## src/rtl/router_pkg.sv

```systemverilog
// rtl/router_pkg.sv - shared types and widths for the router packet reader
//
// Purpose: state encoding, header field widths and a helper that turns the
// header length field into the number of reads still owed after the header.
// Ports: none (package).

package router_pkg;

  localparam int DATA_W     = 8;
  localparam int HDR_LEN_W  = 6;
  localparam int HDR_ADDR_W = 2;
  // One extra bit so that len=63 plus the parity byte (64) still fits.
  localparam int REM_W      = HDR_LEN_W + 1;

  typedef enum logic [1:0] {
    IDLE   = 2'd0,
    HDR    = 2'd1,
    STREAM = 2'd2,
    DONE   = 2'd3
  } state_t;

  // Payload bytes plus the trailing parity byte.
  function automatic logic [REM_W-1:0] hdr_reads(input logic [HDR_LEN_W-1:0] len);
    return {1'b0, len} + REM_W'(1);
  endfunction

endpackage

```

## src/rtl/router_parity_chk.sv

```systemverilog
// rtl/router_parity_chk.sv - XOR parity accumulator and final-byte compare
//
// Purpose: XORs every header/payload byte into an accumulator; when the final
// (parity) byte arrives, registers whether it disagrees with the accumulator.
// Ports:
//   clock, reset : rising-edge clock, synchronous active-high reset
//   clr          : start of a new packet, zero accumulator and error
//   en           : din carries a packet byte this cycle
//   din          : packet byte
//   last         : din is the parity byte (compare instead of accumulate)
//   err          : parity mismatch of the most recent packet

module router_parity_chk
  import router_pkg::*;
(
  input  logic              clock,
  input  logic              reset,
  input  logic              clr,
  input  logic              en,
  input  logic [DATA_W-1:0] din,
  input  logic              last,
  output logic              err
);

  logic [DATA_W-1:0] acc;

  always_ff @(posedge clock) begin
    if (reset || clr) begin
      acc <= '0;
      err <= 1'b0;
    end else if (en) begin
      if (last) begin
        err <= (din != acc);
      end else begin
        acc <= acc ^ din;
      end
    end
  end

endmodule

```

## src/rtl/router_pkt_reader.sv

```systemverilog
// rtl/router_pkt_reader.sv - pulls one packet at a time out of a router port
//
// Purpose: reads a header, len payload bytes and a parity byte from a router
// output FIFO, presents each byte with sop/eop marks, checks parity, aborts
// on an idle timeout and keeps saturating packet/error counters.
// Ports:
//   clock, reset        : rising-edge clock, synchronous active-high reset
//   enable              : consumer allows reads
//   valid_out, data_out : FIFO non-empty flag and read data (one cycle latency)
//   read_enb            : FIFO read strobe
//   byte_q, byte_vld    : captured byte and its valid
//   sop, eop            : byte_q is the header / parity byte
//   pkt_len, pkt_addr   : latched header fields
//   pkt_done            : one-cycle completion pulse
//   parity_err, trunc_err : packet status, qualified by pkt_done
//   pkt_cnt, err_cnt    : saturating packet and errored-packet counters

module router_pkt_reader
  import router_pkg::*;
#(
  parameter int TIMEOUT_CYC = 32,
  parameter int CNT_W       = 8
) (
  input  logic                  clock,
  input  logic                  reset,
  input  logic                  enable,
  input  logic                  valid_out,
  input  logic [DATA_W-1:0]     data_out,
  output logic                  read_enb,
  output logic [DATA_W-1:0]     byte_q,
  output logic                  byte_vld,
  output logic                  sop,
  output logic                  eop,
  output logic [HDR_LEN_W-1:0]  pkt_len,
  output logic [HDR_ADDR_W-1:0] pkt_addr,
  output logic                  pkt_done,
  output logic                  parity_err,
  output logic                  trunc_err,
  output logic [CNT_W-1:0]      pkt_cnt,
  output logic [CNT_W-1:0]      err_cnt
);

  localparam int TO_W = $clog2(TIMEOUT_CYC + 1);

  state_t           state, state_nxt;
  logic             rd_pend;     // a read was issued last cycle, data_out holds its byte
  logic [REM_W-1:0] remaining;   // reads owed after the header
  logic [REM_W-1:0] issued;      // post-header reads issued
  logic [REM_W-1:0] rcvd;        // post-header bytes captured
  logic [TO_W-1:0]  to_cnt;
  logic             last_byte;
  logic             to_count;
  logic             timeout;

  always_comb begin
    state_nxt = state;
    read_enb  = 1'b0;
    to_count  = 1'b0;
    timeout   = 1'b0;
    last_byte = rd_pend && (state == STREAM) && (rcvd == remaining - REM_W'(1));
    case (state)
      IDLE: begin
        if (valid_out && enable) begin
          read_enb  = 1'b1;
          state_nxt = HDR;
        end
      end
      HDR: state_nxt = STREAM;
      STREAM: begin
        read_enb = valid_out && enable && (issued < remaining);
        to_count = enable && !valid_out;
        // Never abort with a byte still in flight; it always lands first.
        timeout  = to_count && !rd_pend && (to_cnt == TO_W'(TIMEOUT_CYC - 1));
        if (last_byte || timeout) state_nxt = DONE;
      end
      DONE: state_nxt = IDLE;
      default: state_nxt = IDLE;
    endcase
    if (reset) read_enb = 1'b0;
  end

  assign pkt_done = (state == DONE);

  always_ff @(posedge clock) begin
    if (reset) begin
      state     <= IDLE;
      rd_pend   <= 1'b0;
      remaining <= '0;
      issued    <= '0;
      rcvd      <= '0;
      to_cnt    <= '0;
      byte_q    <= '0;
      byte_vld  <= 1'b0;
      sop       <= 1'b0;
      eop       <= 1'b0;
      pkt_len   <= '0;
      pkt_addr  <= '0;
      trunc_err <= 1'b0;
      pkt_cnt   <= '0;
      err_cnt   <= '0;
    end else begin
      state    <= state_nxt;
      rd_pend  <= read_enb;
      byte_vld <= rd_pend;
      sop      <= rd_pend && (state == HDR);
      eop      <= last_byte;
      if (rd_pend) byte_q <= data_out;

      if (state == HDR) begin
        pkt_len   <= data_out[DATA_W-1 -: HDR_LEN_W];
        pkt_addr  <= data_out[HDR_ADDR_W-1:0];
        remaining <= hdr_reads(data_out[DATA_W-1 -: HDR_LEN_W]);
        issued    <= '0;
        rcvd      <= '0;
      end

      if (state == STREAM) begin
        if (read_enb) issued <= issued + REM_W'(1);
        if (rd_pend)  rcvd   <= rcvd + REM_W'(1);
      end

      // enable=0 leaves to_count low, which freezes the counter.
      if (read_enb || (state != STREAM)) begin
        to_cnt <= '0;
      end else if (to_count) begin
        to_cnt <= to_cnt + TO_W'(1);
      end

      if ((state == IDLE) && read_enb) begin
        trunc_err <= 1'b0;
      end else if (timeout) begin
        trunc_err <= 1'b1;
      end

      if (state == DONE) begin
        if (pkt_cnt != '1) pkt_cnt <= pkt_cnt + CNT_W'(1);
        if ((parity_err || trunc_err) && (err_cnt != '1)) err_cnt <= err_cnt + CNT_W'(1);
      end
    end
  end

  router_parity_chk u_parity (
    .clock (clock),
    .reset (reset),
    .clr   ((state == IDLE) && read_enb),
    .en    (rd_pend && ((state == HDR) || (state == STREAM))),
    .din   (data_out),
    .last  (last_byte),
    .err   (parity_err)
  );

endmodule

```

## config.mk

```make
export PLATFORM = asap7
export DESIGN_NAME = router_pkt_reader
export DESIGN_NICKNAME = d
export VERILOG_FILES = /design/src/rtl/router_pkg.sv /design/src/rtl/router_parity_chk.sv /design/src/rtl/router_pkt_reader.sv
export SDC_FILE = /design/constraint.sdc
export NUM_CORES = 1
export LEC_CHECK = 0
export BUFFER_PORTS_ARGS = -buffer_cell BUFx3_ASAP7_75t_R
export CORE_ASPECT_RATIO = 1.75
export CORE_UTILIZATION = 40
export CORNER = BC
export DETAILED_ROUTE_END_ITERATION = 8
export GPL_TIMING_DRIVEN = 1
export SYNTH_ARGS = -nofsm -noshare
export SYNTH_HDL_FRONTEND = slang
export SYNTH_HIERARCHICAL = 1
export SYNTH_MINIMUM_KEEP_SIZE = 0
export SYNTH_SLANG_ARGS = --single-unit
```

## constraint.sdc

```tcl
# times in ps, capacitances in fF
create_clock -name clock -period 280 [get_ports clock]
set_input_delay 42 -clock clock [delete_from_list [all_inputs] [get_ports clock]]
set_output_delay 42 -clock clock [all_outputs]
set_load 2 [all_outputs]
```

==> Word-level counts from Yosys, hierarchy flattened <==
Cells that the tools add are included.
{ "word_totals": {"regBits": 75, "in_bits": 12, "output_inout_bits": 39, "word_cells": 78} }
{ "classes": {"n_addsub": 7, "magnitude_cmp": 1, "n_eq_ne": 11, "mux": 14, "bitwise_logic": 2, "reduce_logical": 26} }
{ "ops": {"columns": ["op", "n"], "rows": [
  ["$mux 7", 6],
  ["$add 8x1->8 const B", 2],
  ["$ne 8x8->1 const B", 2],
  ["$add 7x1->7 const B", 2],
  ["$logic_and 1x1->1", 11],
  ["$reduce_and 2->1", 5],
  ["$ne 8x8->1", 1],
  ["$pmux 2 s4", 1],
  ["$xor 8x8->8", 1],
  ["$add 6x1->7 const B", 1],
  ["$eq 7x7->1", 1],
  ["$lt 7x7->1", 1],
  ["$sub 7x1->7 const B", 1],
  ["$add 6x1->6 const B", 1],
  ["$eq 6x5->1 const B", 1],
  ["$logic_or 1x1->1", 5],
  ["$eq 2x2->1 const B", 2],
  ["$mux 1", 4],
  ["$mux 2", 2],
  ["$ne 2x2->1 const B", 2],
  ["$reduce_or 2->1", 2],
  ["$eq 2x1->1 const B", 1],
  ["$logic_not 1->1", 2],
  ["$logic_not 2->1", 1],
  ["other kinds (3)", 3]
]} }

==> Longest topological paths before layout <==
Gate-level depths: netlist of the first run.
{ "depth": {"word_depth": 7, "mapped_depth": 10, "ltp_nobuf": 9} }

==> Modules after synthesis <==
The synthesis of the first run kept the hierarchy.
{ "modules_own_cells": {"columns": ["mod", "n_inst", "cells_each", "area_per_inst_um2", "seq_area_each_um2"], "rows": [
  ["router_pkt_reader", 1, 373, 47.633, 19.246],
  ["router_parity_chk", 1, 69, 9.360, 2.624]
]} }

==> Worst setup path after synthesis of the first run <==
OpenSTA, ideal clock, no wires.
{ "synth_timing": {"path_kind": "flip-flop to flip-flop", "start": "reg remaining[0]", "end": "reg u_parity.acc[7]", "setup_time_ps": 15.3, "t_arrival_ps": 228.5, "required_time_ps": 264.7, "setup_slack_ps": 36.2, "stages_incl_launch_ff": 11, "n_path_buf": 1, "synth_period_minus_slack_ps": 243.8, "cell_sequence": "DFFHQNx1 AND3x1 AND2x2 AND3x1 AOI221x1 OA211x2 AND2x2 BUFx6f INVx4 AO31x2 AND3x1"} }
{ "synth_via": {"elab_cells_between_ends": 11, "classes_between": "1 x add/sub; 1 x order compare; 1 x eq/ne; 2 x mux; 1 x bitwise; 5 x reduce/logical"} }
{ "synth_lines": {"columns": ["item", "line_no", "text"], "rows": [
  ["start: declaration", "router_pkt_reader.sv:47", "logic [REM_W-1:0] remaining;"],
  ["start signal: assignment", "router_pkt_reader.sv:112", "remaining <= hdr_reads(data_out[DATA_W-1 -: HDR_LEN_W]);"],
  ["$sub 7x1->7", "router_pkt_reader.sv:60", "last_byte = rd_pend && (state == STREAM) && (rcvd == remaining - REM_W'(1));"],
  ["$eq 7x7->1", "router_pkt_reader.sv:60", null],
  ["$logic_and 1x1->1", "router_pkt_reader.sv:60", null],
  ["named net last_byte", "router_pkt_reader.sv:51", "logic last_byte;"],
  ["$not 1->1 (no source line)", null, null],
  ["$reduce_and 2->1 (no source line)", null, null],
  ["end signal: assignment", "router_parity_chk.sv:35", "acc <= acc ^ din;"],
  ["end: declaration", "router_parity_chk.sv:25", "logic [DATA_W-1:0] acc;"]
]} }
The timed path passes the listed nets, and every way through them passes these cells.
A chain may end at the register's enable or synchronous reset.

==> Worst setup path in the final report of the first run <==
{ "layout_timing": {"start": "reg remaining[0]", "end": "out read_enb"} }
{ "layout_via": {"elab_chain_cells": 4} }
{ "layout_lines": {"columns": ["item", "line_no", "text"], "rows": [
  ["$lt 7x7->1", "router_pkt_reader.sv:70", "read_enb = valid_out && enable && (issued < remaining);"],
  ["$logic_and 1x1->1", "router_pkt_reader.sv:70", null],
  ["$pmux 1 s2", "router_pkt_reader.sv:61", "case (state)"],
  ["$mux 1", "router_pkt_reader.sv:79", "if (reset) read_enb = 1'b0;"],
  ["end: declaration", "router_pkt_reader.sv:29", "output logic read_enb,"]
]} }
No other way between the ends.

==> results.sh, run 1 <==
export IMPL_cts_buffers=9
export IMPL_fin_crit_sh_pct=96.6
export IMPL_power_density_nw_per_um2=13500
export IMPL_yosysUniqueCellTypes=42
export IMPL_io_pins=51
export IMPL_dr_pass1_iters=4
export IMPL_hold_viol=0
export IMPL_yosysWarnings=33
export IMPL_ys_seq_area_share_pct=38.4
export IMPL_timing_max_cap_violations=0
export IMPL_grt_max_degree=42
export IMPL_critPathKind="register to primary output"
export IMPL_status="complete, no violations"
export IMPL_gp_congestion=0.530
export IMPL_p_total_uw=892
export IMPL_use_m3_pct=16.4
export IMPL_fp_dieH_um=17.8
export IMPL_die_w_um=11.0
export IMPL_fin_setup_tns_ps=0
export IMPL_cts_tree="built"
export IMPL_drt_initial_drc_count=68
export IMPL_syn2layout_area_growth_pct=16.0
export IMPL_insertion_delay_ps=48
export IMPL_vias=3839
export IMPL_drc=0
export IMPL_synth_avg_cell_area_um2=0.129
export IMPL_core_area_um2=140
export IMPL_synth_area_um2=57.0
export IMPL_m2_usage_pct=13.3
export IMPL_first_global_vias=3757
export IMPL_grt_busiest_layer="M3"
export IMPL_fillers=759
export IMPL_io_buffers=50
export IMPL_cts_hold_buf=0
export IMPL_drive_above_1_share_pct=40.8
export IMPL_gr_usage_m4_pct=1.39
export IMPL_postCtsSetupRepairBufs=0
export IMPL_final_util_pct=47.1
export IMPL_hold_class="input pin to register"
export IMPL_slew_viol_final=0
export IMPL_start_util_pct=40.6
export IMPL_clock_skew_final_ps=3.55
export IMPL_p_leak_nw=43.5
export IMPL_nets=507
export IMPL_grt_usage_pct=7.06
export IMPL_synthCells=442
export IMPL_ant_nets=0
export IMPL_clock_fmax_ghz=3.70
export IMPL_worst_pin_slew_ps=70.1
export IMPL_arrival_ps=229
export IMPL_rows=58
export IMPL_max_slew_margin_pct=78.1
export IMPL_final_cells=616
export IMPL_cts_clk_slew_worst_paths_ps=19
export IMPL_period_minus_slack_ps=271
export IMPL_crit_path_end_kind="primary output"
export IMPL_irDropWorstVdd_mv=3.30
export IMPL_critPathRequiredTime_ps=238
export IMPL_cts_resized=0
export IMPL_rsz0062_at_grt="no"
export IMPL_crit_path_max_fanout=6
export IMPL_cts_root_buf="BUFx4"
export IMPL_grt_pass1_wl_mm=1.78
export IMPL_worstSetupStartpointType="register"
export IMPL_drt_wl_total_mm=1.11
export IMPL_dieArea_um2=196
export IMPL_yosys_register_bits=75
export IMPL_cts_max_path_buffers=2
export IMPL_diodes=0
export IMPL_vias_per_cell=6.23
export IMPL_place_inst=600
export IMPL_clock_sinks=75
export IMPL_gr_total_overflow=0
export IMPL_routedWlPerCell_um=1.81
export IMPL_syn_nets=454
export IMPL_cts_htree_levels=3
export IMPL_hpwl_um=861
export IMPL_setup_violations=0
[layout make-up]
| cell class | count | area (um2) | share of cell area (%) |
|---|---|---|---|
| well taps | 116 | 3.38 | 5.12 |
| multi-input cells | 264 | 29.7 | 44.9 |
| flip-flops and latches | 75 | 21.9 | 33.1 |
| repair buffers | 58 | 5.07 | 7.68 |
| clock inverters | 5 | 0.714 | 1.08 |
| inverters | 87 | 3.92 | 5.93 |
| clock buffers | 11 | 1.43 | 2.16 |
[Yosys cell counts]
cell | instances | share of area, %
AND2x2 | 20 | 3.1
AND2x4 | 1 | 0.26
AND3x1 | 30 | 4.6
AND3x2 | 4 | 0.72
AND4x1 | 1 | 0.18
AND4x2 | 1 | 0.20
AND5x1 | 2 | 0.41
AO21x1 | 11 | 1.7
AO221x1 | 2 | 0.51
AO22x1 | 2 | 0.46
AO31x2 | 8 | 3.3
AOI211x1 | 1 | 0.31
AOI21x1 | 5 | 1.0
AOI221x1 | 1 | 0.36
AOI22x1 | 1 | 0.26
BUFx2 | 10 | 1.3
BUFx3 | 2 | 0.31
BUFx6f | 4 | 1.0
DFFHQNx1 | 75 | 38
INVx1 | 83 | 6.4
INVx2 | 1 | 0.10
INVx3 | 2 | 0.26
INVx4 | 1 | 0.15
NAND2x1 | 21 | 3.2
NAND2x2 | 1 | 0.26
NAND3x1 | 1 | 0.28
NOR2x1 | 8 | 1.2
NOR2x2 | 1 | 0.26
NOR3x2 | 1 | 0.51
OA211x2 | 33 | 6.8
OA21x2 | 7 | 1.3
OA22x2 | 2 | 0.51
OA31x2 | 1 | 0.38
OAI21x1 | 9 | 1.8
OR2x2 | 17 | 2.6
OR2x4 | 1 | 0.20
OR3x1 | 20 | 3.1
OR4x1 | 18 | 3.2
OR5x1 | 2 | 0.41
XNOR2x1 | 3 | 0.92
XNOR2x2 | 22 | 6.2
XOR2x2 | 6 | 1.7
[registers in the layout, summed over array words and instances (netlist names), 6 cells and up]
signal	flops
byte_q	8
err_cnt	8
issued	7
pkt_cnt	8
pkt_len	6
rcvd	7
remaining	7
to_cnt	6
u_parity/acc	8
[stage by stage]
stage / hold WS [ps] / setup WS (ps) / area (um2)
after floorplan: 37.1 / 36.2 / 57.0
after global placement: 38.3 / 24.9 / 64.0
after detailed placement: 39.2 / 22.3 / 64.0
after CTS: 11.4 / 7.39 / 66.1
after global routing: 11.5 / 1.55 / 66.1
final: 11.5 / 9.39 / 66.1
[cell usage in the layout (no fill, tap or decap), drive strengths merged, types with 2 or more instances in the layout]
cell     n
AND2    21
AND3    34
AND4     2
AND5     2
AO21    11
AO22     2
AO221    2
AO31     8
AOI21    5
BUF     69
DFFHQN  75
INV     91
NAND2   22
NOR2     9
OA21     7
OA211   33
OA22     2
OAI21    9
OR2     18
OR3     20
OR4     18
OR5      2
XNOR2   25
XOR2     6
[critical path, cell delays in order (launching register included)]
cell	delay (ps)
DFFHQNx1	53
INVx2	11
OA211x2	27
OA22x2	19
OA211x2	28
OR2x2	26
BUFx3	17
[worst paths after layout]
check / start / end / slack [ps] / depth (start not counted)
setup / recovery: remaining[0] / read_enb / 9 / 6
hold / removal: reset / state[1] / 11 / 2
setup reg to reg: remaining[0] / u_parity/acc[7] / 22 / 9
hold reg to reg: err_cnt[7] / err_cnt[7] / 39 / 1
[routing by layer]
| metal | part of all wire [%] | vias to the layer above | wire length (um) |
|---|---|---|---|
| M7 | 0 | - | 0 |
| M1 | - | 1570 | - |
| M6 | 0 | 0 | 0 |
| M5 | 3.6 | 0 | 40 |
| M2 | 35 | 2089 | 393 |
| M3 | 56 | 138 | 627 |
| M4 | 4.5 | 42 | 50 |
[power by group]
| part | internal (mW) | switching (mW) | total [mW] |
|---|---|---|---|
| clock | 0.143 | 0.164 | 0.308 |
| sequential | 0.424 | 0.0101 | 0.434 |
| combinational | 0.0772 | 0.0731 | 0.150 |
[kinds of logic (layout without fill, tap and decap cells)]
family	Yosys count	count (layout)	synth area share, %
and+or+nand+nor	150	150	24.7
AOI/OAI and AO/OA	83	83	18.6
xor gates and xnor gates	31	31	8.80
buffers and inverters	103	161	9.49
DFF	75	75	38.4
No activity file was read; power rests on OpenSTA's default activity.
==> run 2: changes to the inputs <==
--- a/config.mk
+++ b/config.mk
@@ -13,6 +13,4 @@
 export GPL_TIMING_DRIVEN = 1
 export SYNTH_ARGS = -nofsm -noshare
 export SYNTH_HDL_FRONTEND = slang
-export SYNTH_HIERARCHICAL = 1
-export SYNTH_MINIMUM_KEEP_SIZE = 0
 export SYNTH_SLANG_ARGS = --single-unit
==> results.sh, run 2 <==
export IMPL_fp_dieH_um=18.0
export IMPL_dieArea_um2=200
export IMPL_yosys_register_bits=75
export IMPL_grt_pass1_wl_mm=1.88
export IMPL_crit_buf_inv=1
export IMPL_drc=0
export IMPL_gr_total_overflow=0
export IMPL_vias_per_cell=6.52
export IMPL_yosysUniqueCellTypes=38
export IMPL_path_cells="OR2x2, AO221x1, AO21x1, OA21x2, OA211x2, BUFx3"
export IMPL_synthCells=455
export IMPL_crit_path_end_kind="primary output"
export IMPL_timing_max_cap_violations=0
export IMPL_insertion_delay_ps=48
export IMPL_drt_initial_drc_count=91
export IMPL_critPathRequiredTime_ps=238
export IMPL_setup_violations=0
export IMPL_reg2reg_depth=6
export IMPL_cts_max_path_buffers=2
export IMPL_slew_viol_final=0
export IMPL_period_minus_slack_ps=274
export IMPL_r2r_end="u_parity.acc[0]"
export IMPL_endpoint="read_enb"
export IMPL_critPathTopFamily="compound AO/OA/AOI/OAI gates"
export IMPL_first_global_vias=4005
export IMPL_cts_tree="built"
export IMPL_cts_clk_slew_worst_paths_ps=19
export IMPL_routedWlPerCell_um=1.89
export IMPL_yosysTopAreaCell="DFFHQNx1"
export IMPL_rsz0062_at_grt="no"
export IMPL_hold_class="input pin to register"
export IMPL_placed_cell_area_um2=64.6
export IMPL_nets=514
export IMPL_hold_viol=0
export IMPL_core_area_um2=142
export IMPL_synthTopCellsByCount="75 x DFFHQNx1, 68 x INVx1, 37 x AND3x1, 31 x OR3x1, 28 x OA211x2"
export IMPL_r2r_start="state[1]"
export IMPL_hpwl_um=875
export IMPL_drt_wl_total_mm=1.18
export IMPL_grt_usage_pct=7.39
export IMPL_fillers=763
export IMPL_layout_commonest_cell="DFFHQNx1"
export IMPL_layout_common_cells="73 x DFFHQNx1, 68 x INVx1, 62 x BUFx3"
export IMPL_wl_m2_um=408
export IMPL_max_slew_margin_pct=72.0
export IMPL_grt_max_degree=39
export IMPL_dr_pass1_iters=4
export IMPL_p_leak_nw=44.0
export IMPL_start_util_pct=41.1
export IMPL_synth_area_um2=58.5
export IMPL_clock_fmax_ghz=3.65
export IMPL_irDropWorstVdd_mv=3.98
export IMPL_cts_htree_levels=3
export IMPL_worstSetupStartpointType="register"
export IMPL_startpoint="issued[5]"
export IMPL_crit_path_max_fanout=11
export IMPL_post_route_cell_area_um2=67.4
export IMPL_ys_seq_area_share_pct=37.4
export IMPL_diodes=0
export IMPL_dr_wl_m4_um=70
export IMPL_synth_ff_type="DFFHQNx1"
export IMPL_status="complete, no violations"
export IMPL_top_layer_used="M5"
export IMPL_worst_pin_slew_ps=89.7
export IMPL_ff2ff_setup_slack_ps=52
export IMPL_power_density_nw_per_um2=13600
export IMPL_synth_avg_cell_area_um2=0.128
export IMPL_syn_nets=467
export IMPL_rows=58
export IMPL_yosysWarnings=1
export IMPL_syn2layout_area_growth_pct=15.4
export IMPL_yosysMostFrequentCell="DFFHQNx1"
export IMPL_arrival_ps=232
export IMPL_io_pins=51
export IMPL_synth_area_leaders="DFFHQNx1 37%, OA211x2 5.6%, AND3x1 5.5%"
export IMPL_die_w_um=11.1
export IMPL_io_buffers=50
export IMPL_path_depth=6
export IMPL_fin_crit_sh_pct=97.8
export IMPL_cts_root_buf="BUFx4"
export IMPL_critPathKind="register to primary output"
export IMPL_clock_sinks=75
export IMPL_ant_nets=0
export IMPL_gp_congestion=0.538
export IMPL_clock_skew_final_ps=2.70
export IMPL_synth_top_area_share_pct=37.4
export IMPL_fin_setup_tns_ps=0
export IMPL_multi_input_area_um2=31.4
export IMPL_vias=4065
export IMPL_register_area_um2=21.9
export IMPL_slowest_stage="DFFHQNx1"
export IMPL_slowest_delay_ps=50
export IMPL_drive_above_1_share_pct=36.9
export IMPL_wl_m3_um=663
export IMPL_synthArstFlopShare_pct=0
export IMPL_cts_buffers=9
-- run 2: cell count changes after synthesis, moves of 8 or more --
cell / before / now
AOI211x1: 1 / 11
AO221x2: 0 / 8
INVx1: 83 / 68
BUFx2: 10 / 19
OR4x1: 18 / 8
OR3x1: 20 / 31
AO31x2: 8 / 0
XNOR2x2: 22 / 10
AND4x1: 1 / 11
XOR2x2: 6 / 17
AND2x2: 20 / 11
-- run 2: kinds of logic (layout without fill, tap and decap cells) --
group	Yosys count	after routing	share of synthesized area, %
AO/OA/AOI/OAI	87	87	18.6
XOR/XNOR	28	28	7.71
adder cells (fa/ha/maj)	1	1	0.224
buffers and inverters	95	147	8.81
flip-flops	75	75	37.4
AND/OR/NAND/NOR	169	169	27.3
-- run 2: per-stage QoR --
stage | hold slack [ps] | util, % | total power, mW | setup slack, ps | std cells
2_1_floorplan | 37.3 | - | 0.567 | 60.9 | 455
3_3_place_gp | 38.5 | 45.5 | 0.586 | 52.9 | 601
3_5_place_dp | 38.9 | 45.5 | 0.587 | 51.0 | 601
4_1_cts | 13.7 | 47.1 | 0.918 | 0.693 | 617
5_1_grt | 14.8 | 47.5 | 0.937 | 1.42 | 623
6_report | 15.2 | 47.5 | 0.917 | 6.29 | 623
-- run 2: what timing repair did --
item                                    4_1_cts  5_1_grt
hold buffers                                  0        0
endpoints found under the setup margin        1        1
setup buffers                                 0        6
resized for setup                             2        0
-- run 2: worst min-delay path by stage --
stage / from / end / slack (ps) / cells after the start
final: reset / pkt_cnt[7] / 15 / 2
after global routing: reset / err_cnt[7] / 15 / 2
after CTS: reset / err_cnt[7] / 14 / 2
after detailed placement: pkt_cnt[7] / pkt_cnt[7] / 39 / 1
after global placement: err_cnt[7] / err_cnt[7] / 38 / 1
after floorplan: pkt_cnt[7] / pkt_cnt[7] / 37 / 1
-- run 2: where the power goes --
part | leakage [nW] | internal (mW) | switching (mW) | total [mW]
clock network | 1.87 | 0.184 | 0.158 | 0.342
logic | 29.7 | 0.0689 | 0.0780 | 0.147
registers | 12.4 | 0.419 | 0.00898 | 0.428
total | 44.0 | 0.672 | 0.245 | 0.917
-- run 2: final cells by class --
cell class                      count  area share [%]
Multi-Input combinational cell    285            46.6
Tap cell                          116            5.02
Clock buffer                       12            2.77
Sequential cell                    75            32.5
Inverter                           68            4.41
Timing Repair Buffer               63            8.26
Clock inverter                      4           0.476
-- run 2: metal layers --
layer	vias up	GRT usage (%)
M7	-	0
M6	0	0
M5	0	2.55
M4	39	1.94
M3	166	17.5
M2	2212	13.4
M1	1648	-
==> run 3: changes to the inputs <==
--- a/config.mk
+++ b/config.mk
@@ -6,11 +6,13 @@
 export NUM_CORES = 1
 export LEC_CHECK = 0
 export BUFFER_PORTS_ARGS = -buffer_cell BUFx3_ASAP7_75t_R
+export CAP_MARGIN = 30
 export CORE_ASPECT_RATIO = 1.75
+export CORE_MARGIN = 1
 export CORE_UTILIZATION = 40
 export CORNER = BC
 export DETAILED_ROUTE_END_ITERATION = 8
-export GPL_TIMING_DRIVEN = 1
+export GPL_TIMING_DRIVEN = 0
 export SYNTH_ARGS = -nofsm -noshare
 export SYNTH_HDL_FRONTEND = slang
 export SYNTH_SLANG_ARGS = --single-unit
==> results.sh, run 3 (same netlist as run 2, synthesis figures left out) <==
export IMPL_status="complete, no violations"
export IMPL_nets=528
export IMPL_fin_crit_sh_pct=95.6
export IMPL_wl_m2_um=426
export IMPL_sw_frac_of_total_pct=26.8
export IMPL_insertion_delay_ps=48
export IMPL_io_pins=51
export IMPL_syn2layout_area_growth_pct=16.3
export IMPL_critPathRequiredTime_ps=238
export IMPL_cts_max_path_buffers=2
export IMPL_setup_violations=0
export IMPL_worst_pin_slew_ps=67.2
export IMPL_hold_slack_ps=20.8
export IMPL_switchingPower_uw=237
export IMPL_vias_per_cell=6.51
export IMPL_grt_max_degree=19
export IMPL_hold_class="input pin to register"
export IMPL_wl_m3_um=657
export IMPL_crit_path_end_kind="primary output"
export IMPL_place_inst=614
export IMPL_hold_end="to_cnt[0]"
export IMPL_diodes=0
export IMPL_core_area_um2=142
export IMPL_worstSetupStartpointType="register"
export IMPL_routedWlPerCell_um=1.89
export IMPL_crit_path_max_fanout=8
export IMPL_start_util_pct=41.1
export IMPL_drt_initial_drc_count=73
export IMPL_hp_start="valid_out"
export IMPL_cts_clk_slew_worst_paths_ps=20
export IMPL_ff2ff_setup_slack_ps=60
export IMPL_pwr_share_clk_pct=33.3
export IMPL_grt_usage_pct=7.48
export IMPL_internal_power_uw=645
export IMPL_gp_congestion=0.563
export IMPL_fp_dieH_um=18.0
export IMPL_clock_skew_final_ps=3.17
export IMPL_fin_setup_tns_ps=0
export IMPL_io_buffers=43
export IMPL_seqPwrFrac_pct=48.3
export IMPL_vias=4141
export IMPL_clock_sinks=75
export IMPL_ant_nets=0
export IMPL_cts_root_buf="BUFx4"
export IMPL_hpwl_um=926
export IMPL_drive_above_1_share_pct=38.1
export IMPL_reg2reg_depth=6
export IMPL_hold_viol=0
export IMPL_first_global_vias=4042
export IMPL_cts_buffers=9
export IMPL_rows=58
export IMPL_max_slew_margin_pct=79.0
export IMPL_dr_wl_m4_um=74
export IMPL_gr_total_overflow=0
export IMPL_clock_fmax_ghz=3.74
export IMPL_cts_hold_buf=0
export IMPL_final_cells=636
export IMPL_period_minus_slack_ps=268
export IMPL_critPathKind="register to primary output"
export IMPL_die_w_um=11.1
export IMPL_p_leak_nw=44.2
export IMPL_p_comb_share_pct=18.3
export IMPL_cts_htree_levels=3
export IMPL_layout_common_cells="75 x DFFHQNx1, 68 x INVx1, 57 x BUFx3"
export IMPL_arrival_ps=226
export IMPL_drc=0
export IMPL_power_density_nw_per_um2=13000
export IMPL_drt_wl_total_mm=1.20
export IMPL_cts_tree="built"
export IMPL_r2r_start="remaining[1]"
export IMPL_timing_max_cap_violations=0
export IMPL_r2r_end="u_parity.acc[7]"
export IMPL_min_delay_path_depth=4
export IMPL_dr_pass1_iters=3
export IMPL_rsz0062_at_grt="no"
export IMPL_grt_pass1_wl_mm=1.91
export IMPL_layout_commonest_cell="DFFHQNx1"
export IMPL_dieArea_um2=200
export IMPL_slew_viol_final=0
export IMPL_irDropWorstVdd_mv=3.40
-- run 3: changes by cell type in the layout (fill, tap and decap cells not counted) --
cell | previous run | this run
BUFx2 | 1 | 19
BUFx3 | 62 | 57
BUFx4f | 0 | 2
DFFHQNx1 | 73 | 75
DFFHQNx2 | 2 | 0
BUFx24 | 2 | 1
INVx5 | 1 | 0
-- run 3: layout make-up --
cell class                      count  area, um2
Buffer                             26       2.06
Clock buffer                       12       1.59
Clock inverter                      3      0.219
Fill cell                         754       74.1
Inverter                           68       2.97
Multi-Input combinational cell    285       31.4
Sequential cell                    75       21.9
Tap cell                          116       3.38
Timing Repair Buffer               51       4.46
-- run 3: worst max-delay path by stage --
stage                 start        to  slack (ps)  depth (start not counted)
6_report       remaining[3]  read_enb          12                          8
5_1_grt        remaining[5]  read_enb           6                          8
4_1_cts        remaining[5]  read_enb           3                          8
3_5_place_dp      issued[6]  read_enb          39                          8
3_3_place_gp   remaining[5]  read_enb          40                          9
2_1_floorplan  remaining[5]  read_enb          61                          8
-- run 3: power by group through the flow --
stage / logic [mW] / registers (mW) / clock network [mW]
after global placement: 0.153 / 0.442 / 0
after CTS: 0.150 / 0.427 / 0.298
after detailed placement: 0.154 / 0.442 / 0
final: 0.162 / 0.426 / 0.294
after floorplan: 0.126 / 0.441 / 0
after global routing: 0.168 / 0.427 / 0.309
-- run 3: routing by layer --
| layer | vias to the layer above | global-route usage, % | part of all wire [%] |
|---|---|---|---|
| M3 | 151 | 17.0 | 55 |
| M2 | 2271 | 14.2 | 35 |
| M7 | - | 0 | 0 |
| M4 | 43 | 2.26 | 6.2 |
| M1 | 1676 | - | - |
| M6 | 0 | 0 | 0 |
| M5 | 0 | 2.63 | 3.6 |
-- run 3: what timing repair did --
item                                    CTS  global route
endpoints found under the setup margin    1             1
setup buffers                             1             7
resized for setup                         0             0
-- run 3: stage by stage --
step / setup slack, ps / util [%] / cell area, um2 / power [mW]
floorplan: 60.9 / - / 58.5 / 0.567
global placement: 39.9 / 46.2 / 65.6 / 0.595
detailed placement: 39.0 / 46.2 / 65.6 / 0.596
CTS: 2.59 / 47.4 / 67.4 / 0.875
global route: 6.26 / 47.9 / 68.0 / 0.903
finish: 12.4 / 47.9 / 68.0 / 0.882
-- run 3: critical path: stages, from the launching register on --
cell,delay [ps]
DFFHQNx1,37
BUFx3,19
INVx1,14
AO22x1,22
AO21x1,15
OA21x2,18
BUFx6f,14
OA211x2,23
BUFx3,15
